$ cat config.mk
export PLATFORM = asap7
export DESIGN_NAME = ahb_slave_pipe
export DESIGN_NICKNAME = d
export VERILOG_FILES = /design/src/rtl/ahb_apb_pkg.sv /design/src/rtl/ahb_addr_decode.sv /design/src/rtl/ahb_slave_pipe.sv
export SDC_FILE = /design/constraint.sdc
export NUM_CORES = 1
export LEC_CHECK = 0
export BUFFER_PORTS_ARGS = -buffer_cell BUFx2_ASAP7_75t_R
export CORE_MARGIN = 1
export CORE_UTILIZATION = 51
export CORNER = TC
export DETAILED_ROUTE_END_ITERATION = 10
export GPL_TIMING_DRIVEN = 0
export PLACE_DENSITY = 0.81
export SYNTH_ARGS = -nofsm -noshare
export SYNTH_HDL_FRONTEND = slang
export SYNTH_HIERARCHICAL = 1
export SYNTH_MINIMUM_KEEP_SIZE = 0
export SYNTH_SLANG_ARGS = --single-unit
$ cat constraint.sdc
# times in ps, capacitances in fF
create_clock -name HCLK -period 190 [get_ports HCLK]
set_input_delay 19 -clock HCLK [delete_from_list [all_inputs] [get_ports HCLK]]
set_output_delay 19 -clock HCLK [all_outputs]
set_load 2 [all_outputs]
$ cat src/rtl/ahb_apb_pkg.sv
// Shared AHB/APB bridge definitions.
// Transfer encodings, response codes, memory map defaults, error states.
package ahb_apb_pkg;

    localparam logic [1:0] HTRANS_IDLE   = 2'b00;
    localparam logic [1:0] HTRANS_BUSY   = 2'b01;
    localparam logic [1:0] HTRANS_NONSEQ = 2'b10;
    localparam logic [1:0] HTRANS_SEQ    = 2'b11;

    localparam logic HRESP_OKAY  = 1'b0;
    localparam logic HRESP_ERROR = 1'b1;

    localparam logic [31:0] ADDR_BASE_DEF = 32'h8000_0000;
    localparam int          SLOT_BITS_DEF = 26;

    typedef enum logic [1:0] {
        E_IDLE = 2'd0,
        E_ERR1 = 2'd1,
        E_ERR2 = 2'd2
    } err_state_e;

endpackage

$ cat src/rtl/ahb_addr_decode.sv
// APB window decoder.
// Flags legal transfers and yields a one-hot slot select.
module ahb_addr_decode
    import ahb_apb_pkg::*;
#(
    parameter logic [31:0] ADDR_BASE = ADDR_BASE_DEF,
    parameter int          SLOT_BITS = SLOT_BITS_DEF
) (
    input  logic [31:0] haddr,
    input  logic [2:0]  hsize,
    output logic        legal,
    output logic [3:0]  slot_oh
);

    logic in_win;
    logic size_ok;
    logic align_ok;
    logic unused_addr;

    assign unused_addr = ^haddr[SLOT_BITS-1:2];

    assign in_win  = haddr[31:SLOT_BITS+2] == ADDR_BASE[31:SLOT_BITS+2];
    assign size_ok = hsize <= 3'b010;

    // Alignment depends on transfer size; oversize is caught by size_ok.
    always_comb begin
        align_ok = 1'b1;
        unique case (hsize)
            3'b001:  align_ok = ~haddr[0];
            3'b010:  align_ok = haddr[1:0] == 2'b00;
            default: align_ok = 1'b1;
        endcase
    end

    assign legal   = in_win && size_ok && align_ok;
    assign slot_oh = 4'b0001 << haddr[SLOT_BITS+1:SLOT_BITS];

endmodule

$ cat src/rtl/ahb_slave_pipe.sv
// AHB-Lite slave front end for the AHB-to-APB bridge.
// Qualifies transfers, pipelines address/data, owns ERROR response.
module ahb_slave_pipe
    import ahb_apb_pkg::*;
#(
    parameter logic [31:0] ADDR_BASE = ADDR_BASE_DEF,
    parameter int          SLOT_BITS = SLOT_BITS_DEF
) (
    input  logic        HCLK,
    input  logic        HRESETn,
    input  logic [31:0] HADDR,
    input  logic [31:0] HWDATA,
    input  logic        HWRITE,
    input  logic [1:0]  HTRANS,
    input  logic [2:0]  HSIZE,
    input  logic        HREADYIN,
    input  logic        BRIDGE_HREADY,
    output logic        VALID,
    output logic        HWRITEREG,
    output logic [31:0] PIPELINE_HADDR_TEMP,
    output logic [31:0] PIPELINE_HADDR,
    output logic [31:0] PIPELINE_HWDATA,
    output logic [3:0]  HSEL,
    output logic        HREADYOUT,
    output logic        HRESP
);

    logic       act;
    logic       legal;
    logic [3:0] slot_oh;
    logic       unused_trans;
    err_state_e err_state;

    assign unused_trans = HTRANS[0];

    ahb_addr_decode #(
        .ADDR_BASE (ADDR_BASE),
        .SLOT_BITS (SLOT_BITS)
    ) u_decode (
        .haddr   (HADDR),
        .hsize   (HSIZE),
        .legal   (legal),
        .slot_oh (slot_oh)
    );

    assign act   = HREADYIN && HTRANS[1];
    assign VALID = act && legal && (err_state == E_IDLE);

    // Address/control pipeline advances only while the bus is ready.
    always_ff @(posedge HCLK or negedge HRESETn) begin
        if (!HRESETn) begin
            HSEL                <= 4'b0000;
            PIPELINE_HADDR_TEMP <= 32'h0;
            PIPELINE_HADDR      <= 32'h0;
            PIPELINE_HWDATA     <= 32'h0;
            HWRITEREG           <= 1'b0;
        end else if (HREADYIN) begin
            HSEL                <= VALID ? slot_oh : 4'b0000;
            PIPELINE_HADDR_TEMP <= HADDR;
            PIPELINE_HADDR      <= PIPELINE_HADDR_TEMP;
            PIPELINE_HWDATA     <= HWDATA;
            HWRITEREG           <= HWRITE;
        end
    end

    // Two-cycle ERROR sequencer; ERR2 may chain into a new error.
    always_ff @(posedge HCLK or negedge HRESETn) begin
        if (!HRESETn) begin
            err_state <= E_IDLE;
        end else begin
            unique case (err_state)
                E_IDLE:  err_state <= (act && !legal) ? E_ERR1 : E_IDLE;
                E_ERR1:  err_state <= E_ERR2;
                E_ERR2:  err_state <= (act && !legal) ? E_ERR1 : E_IDLE;
                default: err_state <= E_IDLE;
            endcase
        end
    end

    // Response toward the master follows the error state.
    always_comb begin
        HREADYOUT = BRIDGE_HREADY;
        HRESP     = HRESP_OKAY;
        unique case (err_state)
            E_ERR1: begin
                HREADYOUT = 1'b0;
                HRESP     = HRESP_ERROR;
            end
            E_ERR2: begin
                HREADYOUT = 1'b1;
                HRESP     = HRESP_ERROR;
            end
            default: begin
                HREADYOUT = BRIDGE_HREADY;
                HRESP     = HRESP_OKAY;
            end
        endcase
    end

endmodule
==> impl.org <==
** Floorplanning
- Floorplan die width :: 13.3 um
- For this design the top-level I/O count stands at 178.
- DIE HEIGHT :: 13.3 um
- Number of rows in the core area :: 41
- Core Box Area :: 124 sq um
- Initial core utilization :: 52.2%
- The die covers 176 sq um.

** Worst hold path
- The path class of the tightest hold or removal check is in2reg.
- Along the worst hold path, the cell count comes to 4.
- In this run the most critical hold path is launched from HADDR[24].

** STA
- Upper clock frequency limit :: 4.25 GHz
- For the pin with the worst max-slew slack, the measured transition is 125 ps.
- Final count of negative-setup-slack endpoints :: 19
- After routing, the total negative slack on setup checks comes to -152 ps.
- The count of final max-slew check failures came to 0.
- The routed design could run at a clock period as short as 235 ps.
- Number of hold-slack violations in the final timing report :: 0
- Post-route clock skew :: 3.87 ps
- PnR worst setup slack :: -45.2 ps
- Hold is met by 3.73 ps.
- Period utilization :: 124%
- Rel. slew slack :: 61.0%
- Setup repair after global routing could not meet its margin everywhere.

** GRT
- First-pass GRT wire length :: 2630 um
- Overall routing resource usage :: 11.6%
- Entering global routing, the biggest net connects 43 pins.
- Summed over all layers, the global routing overflow is 0.
- The via count of the first global-routing pass came to 5539.

** Setup path
- The worst register-to-register path begins at err_state[1].
- At the worst endpoint, the arrival time is 216 ps.
- STA classifies the critical path startpoint as a register.
- The critical path starts at err_state[0].
- Chain of cells forming the critical path :: BUFx3 > XOR2x2 > BUFx6f
- Of all nets on the critical path, the largest fanout is 4.
- Kind of critical path :: reg2out
- In this design, the stage delay of the slowest critical-path cell is 69 ps.
- STA classifies the critical path endpoint as an output port.
- The number of cells on the worst reg-to-reg path is 2.
- The slowest stage of the critical path is the DFFASRHQNx1_ASAP7_75t_R cell.
- Required @ worst endpoint :: 171 ps

** Finish
- Filler Cell Count :: 473
- Signed area change from the synthesized netlist to the final layout :: 61.9%
- In the final layout, the share of cells above drive strength 1 is 55.9%.
- Number of antenna diodes :: 0
- Nets :: 1013
- Final design instance area without fill :: 105 sq um
- End-of-flow core utilization :: 84.5%

** Yosys
- Of the total synthesized cell area, the portion taken by AND, OR, NAND and NOR gates is 14.7%.
- The Yosys step of the flow raised 33 warnings.
- After Yosys synthesis, XOR and XNOR cells account for 0.247% of the synthesized area.
- Largest cells by area after synthesis :: DFFASRHQNx1_ASAP7_75t_R 60%, AND2x2_ASAP7_75t_R 8.9%, AO21x1_ASAP7_75t_R 8.8%
- Combinational family with the most area after synthesis :: compound AO/OA/AOI/OAI gates
- Primary FF master, synth :: DFFASRHQNx1_ASAP7_75t_R
- After synthesis the netlist holds a flip-flop and latch count of 103.
- Count of cell types in the netlist :: 19
- Cells after synthesis :: 442
- Top-count cell post-synth :: INVx1_ASAP7_75t_R
- Largest area contributor in the netlist :: DFFASRHQNx1_ASAP7_75t_R
- Top cell types by occurrence after synthesis :: 106 x INVx1_ASAP7_75t_R, 103 x DFFASRHQNx1_ASAP7_75t_R, 66 x AND2x2_ASAP7_75t_R
- Post-Synthesis Cell Area :: 64.9 sq um
- Adder and majority cell fraction of the synthesized area :: 0.202%
- Share of the synthesized area in compound gates (AO/OA/AOI/OAI) :: 15.0%
- For this run, the register share of the synthesized area comes to 60.2%.
- Area share of the leading cell type in the synthesized netlist :: 60.2%
- Synthesized area divided by synthesized cell count :: 0.147 sq um
- Post-synth ARST share :: 100%

** Detailed routing
- For this block, the routed nets add up to 1910 um of wire.
- For this block, the via count after detailed routing is 6063.
- Via/cell ratio :: 5.92
- Detail-routed net length per standard cell :: 1.86 um
- 1st-iter DRT viols :: 141
- Routed Antenna Nets :: 0
- DR pass1 iterations :: 4
- After detailed routing, the number of remaining DRC violations is 0.

** Pwr
- VDD sags by at most 10.5 mV.
- Share of total power in sequential cells :: 40.4%
- Net switching share of the total power :: 30.3%
- Part of the total power dissipated in combinational logic :: 32.9%
- The analysis attributes to cell leakage a power of 77.0 nW.
- Cell internal power was estimated by the tool at 1.03 mW.
- Sw Pwr :: 0.445 mW
- Of the total power, the clock network draws 26.6%.
- Power spread over the standard cell area amounts to 14000 mW/mm^2.

** CTS
- Maximum count of clock buffers along a single path :: 2
- The H-tree was split into 3 levels.
- TritonCTS built the clock tree.
- CTS Root Cell :: BUFx4_ASAP7_75t_R
- Total clock sinks :: 103
- Clk slew on worst S/H paths :: 28 ps
- Total CTS buffers :: 9
- Clock latency at the later pin of the worst-skew pair :: 65 ps

** Placement
- Post-place setup slack :: -16.8 ps
- Post-detailed-placement cell area :: 85.3 sq um
- Gp weighted congestion :: 0.559
- Detail Placement HPWL :: 1110 um
- I/O Buffers :: 176

** Run
- Across the run, the number of max-cap violations was 0.

** Status
- Run status :: finished with violations
- The final reports fail on setup timing.
## path summary, 6_finish.rpt
kind	end	slack, ps
worst min register to register	PIPELINE_HWDATA[17]	69
worst max-delay path	HRESP	-45
worst min-delay path	PIPELINE_HADDR_TEMP[24]	4
max in group asynchronous	PIPELINE_HADDR_TEMP[29]	113
min in group asynchronous	PIPELINE_HADDR_TEMP[27]	15
worst max register to register	HSEL[0]	30
## stage by stage
stage	cells	total power [mW]
global route	1025	1.51
floorplan	544	0.811
detailed placement	804	0.945
global placement	802	0.937
finish	1025	1.47
CTS	943	1.39
## critical path, delay by kind of cell (launching register included)
family	cells	cell delay (ps)
xor+xnor	1	35
buf+inv	2	46
flops	1	69
## power groups by stage
stage               registers (mW)  clock network (mW)  logic, mW
floorplan                    0.609                   0      0.202
global placement             0.612                   0      0.325
detailed placement           0.612                   0      0.333
CTS                          0.593               0.391      0.409
global route                 0.597               0.413      0.503
finish                       0.594               0.392      0.484
## cell type report
type	instances	area (sq um)	share of cell area (%)
Clock inverter	1	0.0729	0.0694
Sequential cell	103	39.0	37.2
Inverter	106	4.65	4.43
Clock buffer	14	1.88	1.79
Buffer	21	1.59	1.51
Multi-Input combinational cell	211	19.6	18.6
Tie cell	103	4.51	4.29
Tap cell	82	2.39	2.28
Timing Repair Buffer	384	31.3	29.8
## cell families after synthesis
kind of cell	count (synthesis)
buf+inv	127
simple gates	106
compound gates	103
flops	103
xor+xnor	1
fa+ha+maj	1
other cells	1
## registers in the layout, summed over array words and instances (netlist names)
name	cells
HSEL	4
HWRITEREG	1
PIPELINE_HADDR	32
PIPELINE_HADDR_TEMP	32
PIPELINE_HWDATA	32
err_state	2
## routing by layer
layer | GRT usage (%) | part of all wire (%) | up-vias | wire [um]
M1 | - | - | 2208 | -
M2 | 22.7 | 29 | 3191 | 558
M3 | 24.4 | 53 | 520 | 1000
M4 | 4.48 | 11 | 144 | 217
M5 | 5.66 | 6.8 | 0 | 129
M6 | 0 | 0 | 0 | 0
M7 | 0 | 0 | - | 0
## cells in the final DEF (no fill, tap or decap), types with 4 or more instances in the layout
cell	Yosys	routed
OA21x2_ASAP7_75t_R	33	33
BUFx3_ASAP7_75t_R	1	167
BUFx6f_ASAP7_75t_R	0	4
INVx1_ASAP7_75t_R	106	105
NAND2x1_ASAP7_75t_R	33	33
BUFx2_ASAP7_75t_R	19	231
TIEHIx1_ASAP7_75t_R	1	103
DFFASRHQNx1_ASAP7_75t_R	103	103
AO22x2_ASAP7_75t_R	4	4
AND2x2_ASAP7_75t_R	66	66
AO21x1_ASAP7_75t_R	65	65
BUFx4_ASAP7_75t_R	0	9
## what timing repair did
item,in CTS,in global routing
resized for setup,37,54
hold endpoints to repair,97,40
hold buffers,83,40
setup buffers,41,42
setup endpoints to repair,35,97
pin swaps,2,0
(Power assumes the default switching activity.)
